### src/rtl/pipe_stage_skid.sv
// Registered-ready pipeline stage: a main register drives the outputs and a one-entry
// skid register absorbs the entry accepted while the main register is stalled.
module pipe_stage_skid #(
    parameter int CTRL_W              = 9,
    parameter int DATA_W              = 138,
    parameter int ZERO_CTRL_ON_BUBBLE = 1,
    parameter int CNT_W               = 16
) (
    input  logic              i_clk,
    input  logic              i_rstn,
    input  logic              i_valid,
    output logic              o_ready,
    input  logic [CTRL_W-1:0] i_ctrl,
    input  logic [DATA_W-1:0] i_data,
    output logic              o_valid,
    input  logic              i_ready,
    output logic [CTRL_W-1:0] o_ctrl,
    output logic [DATA_W-1:0] o_data,
    input  logic              i_flush,
    input  logic              i_cnt_clr,
    output logic [CNT_W-1:0]  o_stall_cnt
);

    logic              m_valid;
    logic [CTRL_W-1:0] m_ctrl;
    logic [DATA_W-1:0] m_data;
    logic              s_valid;
    logic [CTRL_W-1:0] s_ctrl;
    logic [DATA_W-1:0] s_data;
    logic [CNT_W-1:0]  stall_cnt;

    logic accept;
    logic m_free;
    logic stall;

    function automatic logic [CNT_W-1:0] sat_inc(input logic [CNT_W-1:0] v);
        if (&v)
            return v;
        return v + {{(CNT_W-1){1'b0}}, 1'b1};
    endfunction

    // Ready depends only on skid occupancy, so it never combinationally follows i_ready.
    assign o_ready = !s_valid;
    assign accept  = i_valid & o_ready;
    assign m_free  = !m_valid | i_ready;
    assign stall   = m_valid & !i_ready;

    always_ff @(posedge i_clk or negedge i_rstn) begin
        if (!i_rstn) begin
            m_valid <= 1'b0;
            m_ctrl  <= '0;
            m_data  <= '0;
            s_valid <= 1'b0;
            s_ctrl  <= '0;
            s_data  <= '0;
        end else if (i_flush) begin
            // Payload registers keep their contents; only validity and control are wiped.
            m_valid <= 1'b0;
            m_ctrl  <= '0;
            s_valid <= 1'b0;
            s_ctrl  <= '0;
        end else if (m_free) begin
            if (s_valid) begin
                m_valid <= 1'b1;
                m_ctrl  <= s_ctrl;
                m_data  <= s_data;
                s_valid <= 1'b0;
            end else if (accept) begin
                m_valid <= 1'b1;
                m_ctrl  <= i_ctrl;
                m_data  <= i_data;
            end else begin
                m_valid <= 1'b0;
            end
        end else if (accept) begin
            s_valid <= 1'b1;
            s_ctrl  <= i_ctrl;
            s_data  <= i_data;
        end
    end

    always_ff @(posedge i_clk or negedge i_rstn) begin
        if (!i_rstn)
            stall_cnt <= '0;
        else if (i_cnt_clr)
            stall_cnt <= '0;
        else if (stall)
            stall_cnt <= sat_inc(stall_cnt);
    end

    assign o_valid     = m_valid;
    assign o_data      = m_data;
    assign o_ctrl      = ((ZERO_CTRL_ON_BUBBLE != 0) && !m_valid) ? '0 : m_ctrl;
    assign o_stall_cnt = stall_cnt;

endmodule
### config.mk
export PLATFORM = ihp-sg13g2
export DESIGN_NAME = pipe_stage_skid
export DESIGN_NICKNAME = d
export VERILOG_FILES = /design/src/rtl/pipe_stage_skid.sv
export SDC_FILE = /design/constraint.sdc
export NUM_CORES = 1
export LEC_CHECK = 0
export BUFFER_PORTS_ARGS = -buffer_cell sg13g2_buf_1
export CORE_ASPECT_RATIO = 0.7
export CORE_MARGIN = 20
export CORE_UTILIZATION = 45
export CTS_BUF_LIST = sg13g2_buf_4
export CTS_CLUSTER_SIZE = 7
export DETAILED_ROUTE_END_ITERATION = 10
export GPL_TIMING_DRIVEN = 1
export HOLD_SLACK_MARGIN = 0.08
export PLACE_DENSITY = 0.69
export REMOVE_ABC_BUFFERS = 1
export SYNTH_ARGS = -nofsm -noshare
export SYNTH_HDL_FRONTEND = slang
export SYNTH_SLANG_ARGS = --single-unit
export TNS_END_PERCENT = 30
### constraint.sdc
create_clock -name i_clk -period 1.6 [get_ports i_clk]
set_clock_uncertainty 0.2 [all_clocks]
set_input_delay 0.08 -clock i_clk [delete_from_list [all_inputs] [get_ports i_clk]]
set_output_delay 0.08 -clock i_clk [all_outputs]
set_load 0.02 [all_outputs]
# After elaboration in Yosys (flattened, before gate mapping)
# Cells that the tools add are included.
dict set report totals {
  latchBits 0
  mem_count 0
  inputBits 153
  ram_bits 0
  rom_bits 0
  output_inout_bits 165
  reg_bits 312
}
dict set report op_classes {
  bitwise_logic 5
  mul 0
  n_shift 0
  div 0
  muxes 22
  order_cmp 0
  n_addsub 1
  n_eq_ne 2
  n_reduce_logical 15
}
# operator count
set ops {}
lappend ops {{$mux 138} 2}
lappend ops {{$mux 9} 7}
lappend ops {{$mux 16} 3}
lappend ops {{$add 16x1->16 const B} 1}
lappend ops {{$reduce_and 16->1} 1}
lappend ops {{$mux 1} 10}
lappend ops {{$reduce_bool 2->1} 4}
lappend ops {{$reduce_and 2->1} 3}
lappend ops {{$reduce_and 3->1} 2}
lappend ops {{$reduce_bool 3->1} 2}
lappend ops {{$logic_not 1->1} 3}
lappend ops {{$ne 3x3->1 const B} 1}
lappend ops {{$and 1x1->1} 2}
lappend ops {{$ne 2x2->1 const B} 1}
lappend ops {{$not 1->1} 2}
lappend ops {{$or 1x1->1} 1}

# Logic depth before layout (Yosys ltp)
# Gate-level depths: netlist of the first run.
dict set report depth {
  ltp_word 7
  depth_mapped 7
}

# Worst setup path before layout of the first run
# Ideal clock, no wire load.
dict set report synth_path {
  kind {register to register}
  start {register m_valid, in the netlist o_valid}
  end {register stall_cnt[10], in the netlist o_stall_cnt[10]}
  arrival_time_ps 1036
  setup_slack_ps 242
  stages_incl_launch_ff 7
  path_buffers 2
  period_less_slack_ps 1358
  setup_time_ps 122
  cell_sequence {dfrbpq_1 nand3b_1 buf_2 or3_1 buf_2 nor4_1 mux2_1}
}
dict set report synth_via {
  elab_chain_len 3
}
# element line_no
set synth_lines {}
lappend synth_lines {{from (decl)} 24} ;# logic m_valid;
lappend synth_lines {{from (signal assigned)} 50} ;# m_valid <= 1'b0;
lappend synth_lines {{from (signal assigned)} 58} ;# m_valid <= 1'b0;
lappend synth_lines {{from (signal assigned)} 64} ;# m_valid <= 1'b1;
lappend synth_lines {{$and 1x1->1} 46} ;# assign stall = m_valid & !i_ready;
lappend synth_lines {{$reduce_bool 2->1 (no line)} --}
lappend synth_lines {{$reduce_and 2->1 (no line)} --}
lappend synth_lines {{to (signal assigned)} 88} ;# stall_cnt <= sat_inc(stall_cnt);
lappend synth_lines {{to (decl)} 30} ;# logic [CNT_W-1:0] stall_cnt;
# Every way passes these cells.
# A chain may end at the register's enable or synchronous reset.

# Final worst setup path of the first run
dict set report layout_path {
  start {input i_ready}
  end {register s_data[127]}
}
dict set report layout_via {
  elab_chain_len 3
}
# element line_no
set layout_lines {}
lappend layout_lines {{from (decl)} 16} ;# input logic i_ready,
lappend layout_lines {{$or 1x1->1} 45} ;# assign m_free = !m_valid | i_ready;
lappend layout_lines {{$not 1->1 (no line)} --}
lappend layout_lines {{$reduce_and 3->1 (no line)} --}
lappend layout_lines {{to (signal assigned)} 78} ;# s_data <= i_data;
lappend layout_lines {{to (decl)} 29} ;# logic [DATA_W-1:0] s_data;
# Every way passes these cells.

==> results.json, run 1 <==
{
  "hold_viol": 0,
  "cellPowerDensity_mw_per_mm2": 560.0,
  "fin_crit_ps": 1516,
  "timing.rr.start": "s_valid",
  "synthTopCellsByArea": "dfrbpq_1 (61%), mux2_1 (30%), buf_8 (1.3%)",
  "routabilityCongestion": 0.5870,
  "p_comb_share_pct": 14.9,
  "drt.antenna.violating_nets": 0,
  "layout-drive-gt1-share_pct": 9.467,
  "firstDrtPassIters": 5,
  "worstReg2RegEnd": "o_data[123]",
  "synth.largest_area_cell": "dfrbpq_1",
  "max_freq_ghz": 0.6595,
  "htreeDepth": 3,
  "nets": 1886,
  "ys_types": 26,
  "netlist_area_mm2": 0.02500,
  "dieArea_mm2": 0.07631,
  "drv_fanout": 0,
  "clk_pin_slew_worst_paths_ps": 50,
  "wl_per_cell_um": 31.85,
  "fillCellCount": 2415,
  "clock_sinks": 312,
  "rows": 51,
  "min_path_cells": 2,
  "worst_pin_slew_ps": 266.0,
  "cp.arrival_ps": 1610,
  "antenna_found_initial": 0,
  "cp-end-kind": "register",
  "clk_latency_ps": 410,
  "yosysWarnings": 1,
  "grt.total_usage_pct": 9.505,
  "period_share_pct": 94.77,
  "drv_slew": 0,
  "path_max_fanout": 5,
  "switching_share_pct": 19.03,
  "setup_viol": 0,
  "area_delta_synth_final_pct": 37.92,
  "hp-class": "register to register",
  "drv_cap": 0,
  "ir_drop_mv": 8.065,
  "r2r_slack_ps": 100,
  "tns_ps": 0,
  "yosysSeqAreaShare_pct": 61.14,
  "maxSlewHeadroom_pct": 89.39,
  "numCtsBuffers": 61,
  "place_hpwl_um": 39150,
  "rsz0062_at_grt": "yes",
  "p_leak_nw": 1555,
  "grt_max_degree": 9,
  "die_y_um": 237.2,
  "synth_top_area_share_pct": 61.14,
  "p_switching_mw": 3.675,
  "hold_ws_ps": 90.49,
  "critPathKind": "input pin to register",
  "initial_core_util_pct": 46.11,
  "seq_power_share_pct": 67.2,
  "avgViaCountPerCell": 5.715,
  "grt_overflow": 0,
  "start_kind": "input pin",
  "hold_start": "m_ctrl[8]",
  "status": "complete, no violations",
  "intPower_mw": 15.63,
  "grt_pass1_vias": 11490,
  "dpl-instance-area_mm2": 0.02830,
  "drt_iter0_drc": 372,
  "clk_path_buf_depth": 3,
  "grt_pass1_wl_um": 85000,
  "clockPowerShare_pct": 18.0,
  "ys_ff_latch": 312,
  "regArea_mm2": 0.01529,
  "coreArea_mm2": 0.05423,
  "diodes": 0,
  "whs_endpoint": "m_ctrl[8]",
  "cts_tree": "built",
  "io-pin-count": 318,
  "portBuffers": 317,
  "vias": 10080,
  "nWellTaps": 0,
  "multi_input_area_mm2": 0.008849,
  "rr_worst_depth": 8,
  "fp.dieW_um": 321.7,
  "cts-root-buf": "buf_4",
  "stdcell_area_mm2": 0.03448,
  "post-route-drc-count": 0,
  "crit_required_ps": 1700,
  "routed_wl_um": 56180,
  "synth_cells": 937,
  "syn_avg_cell_area_um2": 26.68
}
-- repair_timing --
item,in CTS,in global routing
setup endpoints to repair,8,67
hold endpoints to repair,337,84
resized for setup,2,12
pin swaps,1,1
hold buffers,292,11
setup buffers,1,5
-- power groups by stage --
stage               clock network, mW  logic, mW  registers (mW)
finish                           3.47       2.87            13.0
global route                     3.80       3.08            13.1
CTS                              3.46       2.83            13.0
detailed placement                  0       2.37            13.1
global placement                    0       2.33            13.1
floorplan                           0       1.27            13.3
-- critical path, cell delays in order --
cell and delay, ps:
buf_1 60, dlygate4sd3_1 410, nand2b_2 170, nor4_2 210, buf_8 140, mux2_1 160, dlygate4sd3_1 380
-- how the worst max path moves through the flow --
stage	from	end	slack [ps]	cells after the start
2_1_floorplan	s_valid	s_data[0]	-6080	2
3_3_place_gp	s_valid	o_data[10]	100	7
3_5_place_dp	s_valid	o_data[66]	-180	8
4_1_cts	o_valid	s_data[127]	30	5
5_1_grt	s_valid	o_data[39]	-5	7
6_report	i_ready	s_data[127]	80	7
-- synth_stat cells --
cell / n
a21oi_1: 22
a22oi_1: 9
and2_1: 18
and4_1: 1
buf_1: 18
buf_2: 9
buf_4: 16
buf_8: 14
dfrbpq_1: 312
inv_1: 17
mux2_1: 420
nand2_1: 14
nand2b_2: 1
nand3_1: 5
nand3b_1: 1
nand4_1: 3
nor2_1: 12
nor2_2: 1
nor2b_1: 10
nor3_1: 7
nor3_2: 1
nor4_1: 7
nor4_2: 2
o21ai_1: 14
or2_1: 2
or3_1: 1
-- sequential cells by signal (all words and copies together), names as in the netlist --
name,cells
o_data,138
o_stall_cnt,16
s_valid,1
o_valid,1
m_ctrl,9
s_data,138
s_ctrl,9
-- kinds of logic after synthesis --
group,synth area share [%]
buffers and inverters,3.469
flip-flops,61.14
AO/OA/AOI/OAI,1.697
AND/OR/NAND/NOR,3.215
multiplexers,30.48
-- metal layers --
layer / wire length (um) / part of all wire, % / GRT usage (%)
Metal5: 0 / 0 / 0
Metal4: 494 / 0.88 / 0.09713
Metal3: 26660 / 47 / 16.33
Metal2: 29030 / 52 / 22.21
-- cell type report --
class	count	share of cell area (%)
inverters	17	0.2684
clock buffers	65	2.736
flip-flops and latches	312	44.34
repair buffers	790	26.48
clock inverters	29	0.5157
multi-input cells	551	25.66
-- cells in the final DEF, fill, tap and decap left out, drive strengths merged, types with 9 or more instances in the layout --
cell type      n
a21oi         22
a22oi          9
and2          18
buf          552
dfrbpq       312
dlygate4sd3  303
inv           46
mux2         420
nand2         14
nor2          13
nor2b         10
nor4           9
o21ai         14
-- stage by stage --
stage / utilization (%) / worst slack [ps] / power, mW / instances
after global placement: 52.16 / 103.7 / 15.40 / 1358
after detailed placement: 52.20 / -178.9 / 15.45 / 1361
final: 63.59 / 83.75 / 19.31 / 1764
after global routing: 63.59 / -4.743 / 19.96 / 1764
after floorplan: - / -6077 / 14.56 / 880
after CTS: 63.08 / 31.38 / 19.25 / 1748
No activity file was read; power rests on OpenSTA's default activity.
==> inputs of run 2 (changes only) <==
- CELL_PAD_IN_SITES_DETAIL_PLACEMENT: not set -> 1
- CELL_PAD_IN_SITES_GLOBAL_PLACEMENT: not set -> 1
- PLACE_DENSITY: 0.69 -> not set
- PLACE_DENSITY_LB_ADDON: not set -> 0.1
- RECOVER_POWER: not set -> 50
==> results.json, run 2 (synthesized netlist as in run 1, its figures left out) <==
{
  "start_kind": "register",
  "avgViaCountPerCell": 5.825,
  "grt_pass1_vias": 11650,
  "numCtsBuffers": 61,
  "nWellTaps": 0,
  "final_common_cell": "buf_1",
  "diodes": 0,
  "grt_overflow": 0,
  "r2r_slack_ps": 90,
  "p_comb_share_pct": 14.7,
  "vias": 10320,
  "rsz0062_at_grt": "no",
  "cellPowerDensity_mw_per_mm2": 566.7,
  "p_switching_mw": 3.815,
  "drv_slew": 0,
  "hold_viol": 0,
  "p_leak_nw": 1372,
  "fin_crit_ps": 1508,
  "cp.arrival_ps": 1600,
  "nets": 1885,
  "drt.antenna.violating_nets": 0,
  "drv_fanout": 0,
  "clk_path_buf_depth": 3,
  "io-pin-count": 318,
  "maxSlewHeadroom_pct": 88.85,
  "antenna_found_initial": 0,
  "min_path_cells": 2,
  "status": "complete, no violations",
  "period_share_pct": 94.23,
  "grt.total_usage_pct": 10.35,
  "routabilityCongestion": 0.5521,
  "grt_pass1_wl_um": 90810,
  "stdcell_area_mm2": 0.03428,
  "final_cells": 1771,
  "hp-class": "register to register",
  "hold_start": "m_ctrl[2]",
  "ir_drop_mv": 7.842,
  "whs_endpoint": "m_ctrl[2]",
  "seq_power_share_pct": 66.9,
  "critPathKind": "register to register",
  "htreeDepth": 3,
  "finalCoreUtilization_pct": 63.23,
  "fp.dieW_um": 321.7,
  "setup_viol": 0,
  "rows": 51,
  "cts-root-buf": "buf_4",
  "grt_max_degree": 9,
  "fillCellCount": 3047,
  "regArea_mm2": 0.01529,
  "wl_metal3_um": 26690,
  "die_y_um": 237.2,
  "clockPowerShare_pct": 18.3,
  "dieArea_mm2": 0.07631,
  "intPower_mw": 15.61,
  "crit_required_ps": 1700,
  "dpl-instance-area_mm2": 0.02810,
  "timing.rr.start": "o_valid",
  "clock_sinks": 312,
  "worstReg2RegEnd": "s_data[127]",
  "wl_per_cell_um": 35.07,
  "route.metal4.wl_um": 864,
  "place_hpwl_um": 40820,
  "worst_pin_slew_ps": 279.7,
  "switching_share_pct": 19.64,
  "drt-metal2-wl_um": 34550,
  "cp-end-kind": "register",
  "layout_common_cells": "buf_1 (432), mux2_1 (420), dfrbpq_1 (310)",
  "setup_ws_ps": 92.30,
  "drt_iter0_drc": 473,
  "portBuffers": 317,
  "clk_pin_slew_worst_paths_ps": 50,
  "clk_latency_ps": 430,
  "path_max_fanout": 6,
  "coreArea_mm2": 0.05423,
  "multi_input_area_mm2": 0.008849,
  "area_delta_synth_final_pct": 37.14,
  "drv_cap": 0,
  "max_freq_ghz": 0.6633,
  "layout-drive-gt1-share_pct": 7.228,
  "initial_core_util_pct": 46.11,
  "cts_tree": "built",
  "post-route-drc-count": 0,
  "dpl_worst_slack_ps": 106.3,
  "firstDrtPassIters": 4,
  "routed_wl_um": 62110,
  "rr_worst_depth": 5,
  "placedCellCount": 1357
}
==> run 2: cell types whose count changed in the layout (fill, tap and decap cells not counted), sizes merged <==
cell	before	now
buf	552	544
dlygate4sd3	303	309
inv	46	54
dlygate4sd2	0	1
==> run 2: through the flow <==
step / hold WS [ps] / power, mW / TNS (ps)
detailed placement: 75.46 / 15.46 / 0
floorplan: -67.28 / 14.56 / -1459180
global route: 81.73 / 20.12 / 0
CTS: -317.3 / 19.37 / 0
global placement: 70.69 / 15.41 / 0
finish: 85.88 / 19.43 / 0
==> run 2: layout make-up <==
class,count,share of cell area [%]
clock buffers,65,2.752
clock inverters,37,0.6403
inverters,17,0.2752
multi-input cells,551,25.81
flip-flops and latches,312,44.59
repair buffers,789,25.93
==> run 2: worst max-delay path: stages, from the launching register on <==
cell	delay (ps)
dfrbpq_2	230
nand2b_2	100
nor4_2	190
buf_8	130
mux2_1	160
dlygate4sd3_1	380
==> run 2: power by group through the flow <==
stage	sequential, mW	clock [mW]	combinational [mW]
after CTS	13.0	3.56	2.82
after detailed placement	13.1	0	2.36
final	13.0	3.56	2.86
after global placement	13.1	0	2.32
after global routing	13.1	3.93	3.08
after floorplan	13.3	0	1.27
==> run 2: worst max-delay path by stage <==
stage,startpoint,end,slack [ps]
2_1_floorplan,s_valid,s_data[0],-6080
3_3_place_gp,s_valid,o_data[124],150
3_5_place_dp,s_valid,o_data[47],110
4_1_cts,s_valid,o_ready,30
5_1_grt,o_valid,s_data[127],10
6_report,o_valid,s_data[127],90
==> run 2: layer usage <==
layer	vias to the layer above	global-route usage, %	share of wire (%)
Metal3	106	16.11	43
Metal1	5247	-	-
Metal5	-	0	0.0032
Metal4	2	0.1885	1.4
Metal2	4961	26.26	56
==> run 2: what timing repair did <==
action                                  4_1_cts  5_1_grt
endpoints found under the setup margin        1       12
resized for setup                             4        6
hold endpoints to repair                    367       44
hold buffers                                294       16
setup buffers                                 0        2
pin swaps                                     0        1
==> inputs of run 3 (changes only) <==
- PLACE_DENSITY: not set -> 0.81
- PLACE_DENSITY_LB_ADDON: 0.1 -> not set
==> results.json, run 3 (synthesized netlist as in run 1, its figures left out) <==
{
  "status": "complete, no violations",
  "layout_common_cells": "buf_1 (438), mux2_1 (420), dfrbpq_1 (310)",
  "clk_latency_ps": 430,
  "worst_pin_slew_ps": 347.6,
  "rr_worst_depth": 6,
  "ir_drop_mv": 6.451,
  "crit_buf_inv": 3,
  "htreeDepth": 3,
  "dpl_worst_slack_ps": 44.53,
  "place_hpwl_um": 42000,
  "min_path_cells": 4,
  "crit_top_cell": "buf_4",
  "clock_sinks": 312,
  "wl_per_cell_um": 42.65,
  "maxSlewHeadroom_pct": 86.14,
  "cp.arrival_ps": 1630,
  "fillCellCount": 3049,
  "die_y_um": 237.2,
  "io-pin-count": 318,
  "crit_required_ps": 1690,
  "post-route-drc-count": 0,
  "drv_slew": 0,
  "setup_viol": 0,
  "cts-root-buf": "buf_4",
  "firstDrtPassIters": 4,
  "slowest_stage": "dfrbpq_2",
  "area_delta_synth_final_pct": 36.39,
  "crit_cells": 6,
  "portBuffers": 317,
  "placedCellCount": 1356,
  "clk_path_buf_depth": 3,
  "max_freq_ghz": 0.6519,
  "fp.dieW_um": 321.7,
  "cts_tree": "built",
  "numCtsBuffers": 60,
  "critPathKind": "register to register",
  "nWellTaps": 0,
  "grt.total_usage_pct": 12.18,
  "drv_cap": 0,
  "path_cells": "nand2b_2, nor4_2, buf_4, buf_4, buf_1, mux2_1",
  "grt_pass1_wl_um": 104900,
  "slowest_delay_ps": 230,
  "initial_core_util_pct": 46.11,
  "stdcell_area_mm2": 0.03410,
  "cellPowerDensity_mw_per_mm2": 579.2,
  "layout-drive-gt1-share_pct": 7.049,
  "drt.antenna.violating_nets": 0,
  "antenna_found_initial": 0,
  "finalCoreUtilization_pct": 62.88,
  "avgViaCountPerCell": 6.361,
  "hp-class": "input pin to register",
  "start_kind": "register",
  "drt_iter0_drc": 727,
  "diodes": 0,
  "worst_path_dominant_cell_family": "buffers and inverters",
  "final_cells": 1759,
  "coreArea_mm2": 0.05423,
  "drv_fanout": 0,
  "rsz0062_at_grt": "yes",
  "dpl-instance-area_mm2": 0.02806,
  "period_share_pct": 95.87,
  "grt_max_degree": 9,
  "path_max_fanout": 7,
  "final_common_cell": "buf_1",
  "vias": 11190,
  "grt_overflow": 0,
  "grt_pass1_vias": 12080,
  "p_leak_nw": 1375,
  "routabilityCongestion": 0.5642,
  "dieArea_mm2": 0.07631,
  "fin_crit_ps": 1534,
  "hold_viol": 0,
  "setup_ws_ps": 66.06,
  "nets": 1874,
  "cp-end-kind": "register",
  "hold_ws_ps": 115.6,
  "rows": 51,
  "clk_pin_slew_worst_paths_ps": 60,
  "routed_wl_um": 75020
}
run 3: cell count changes in the layout (fill, tap and decap cells not counted), sizes merged:
cell / previous run / this run
buf: 544 / 545
dlygate4sd2: 1 / 0
dlygate4sd3: 309 / 299
inv: 54 / 52
run 3: final timing paths:
| kind | startpoint | endpoint | slack [ps] |
|---|---|---|---|
| setup reg to reg | o_valid | s_data[134] | 70 |
| setup / recovery | o_valid | s_data[134] | 70 |
| hold / removal | i_data[106] | o_data[106] | 120 |
| hold reg to reg | m_ctrl[2] | m_ctrl[2] | 120 |
| min in group asynchronous | i_rstn | o_stall_cnt[8] | 340 |
| max in group asynchronous | i_rstn | o_data[40] | 200 |
run 3: cell type report:
| class | count | area (um2) | area share [%] |
|---|---|---|---|
| Sequential cell | 312 | 15290 | 44.84 |
| Multi-Input combinational cell | 551 | 8852 | 25.96 |
| Timing Repair Buffer | 779 | 8711 | 25.55 |
| Clock buffer | 65 | 943.5 | 2.767 |
| Clock inverter | 35 | 210.5 | 0.6173 |
| Inverter | 17 | 92.53 | 0.2714 |
run 3: routing by layer:
metal	vias to the layer above	global-route usage, %	wire [um]
Metal3	274	17.41	30020
Metal5	-	0	0
Metal1	5226	-	-
Metal2	5689	32.55	42500
Metal4	0	0.5713	2499
run 3: stage by stage:
step,setup TNS (ps),power [mW]
global route,-20.15,20.31
finish,0,19.75
floorplan,-1459180,14.56
global placement,0,15.37
detailed placement,0,15.47
CTS,0,19.31
run 3: worst register-to-register path, delay by kind of cell (launching register included):
kind	cells	stage delay [ps]
flops	1	230
simple gates	2	290
mux	1	220
buf+inv	3	490
run 3: where the power goes:
group	internal, mW	total [mW]	switching (mW)
registers	12.4	13.1	0.679
logic	1.60	2.99	1.39
clock network	1.57	3.67	2.10
run 3: repair_timing:
| action | in CTS | in global routing |
|---|---|---|
| setup endpoints to repair | 0 | 133 |
| hold buffers | 292 | 7 |
| endpoints found under the hold margin | 371 | 62 |
| setup buffers | 0 | 4 |
| gates resized for setup | 0 | 12 |
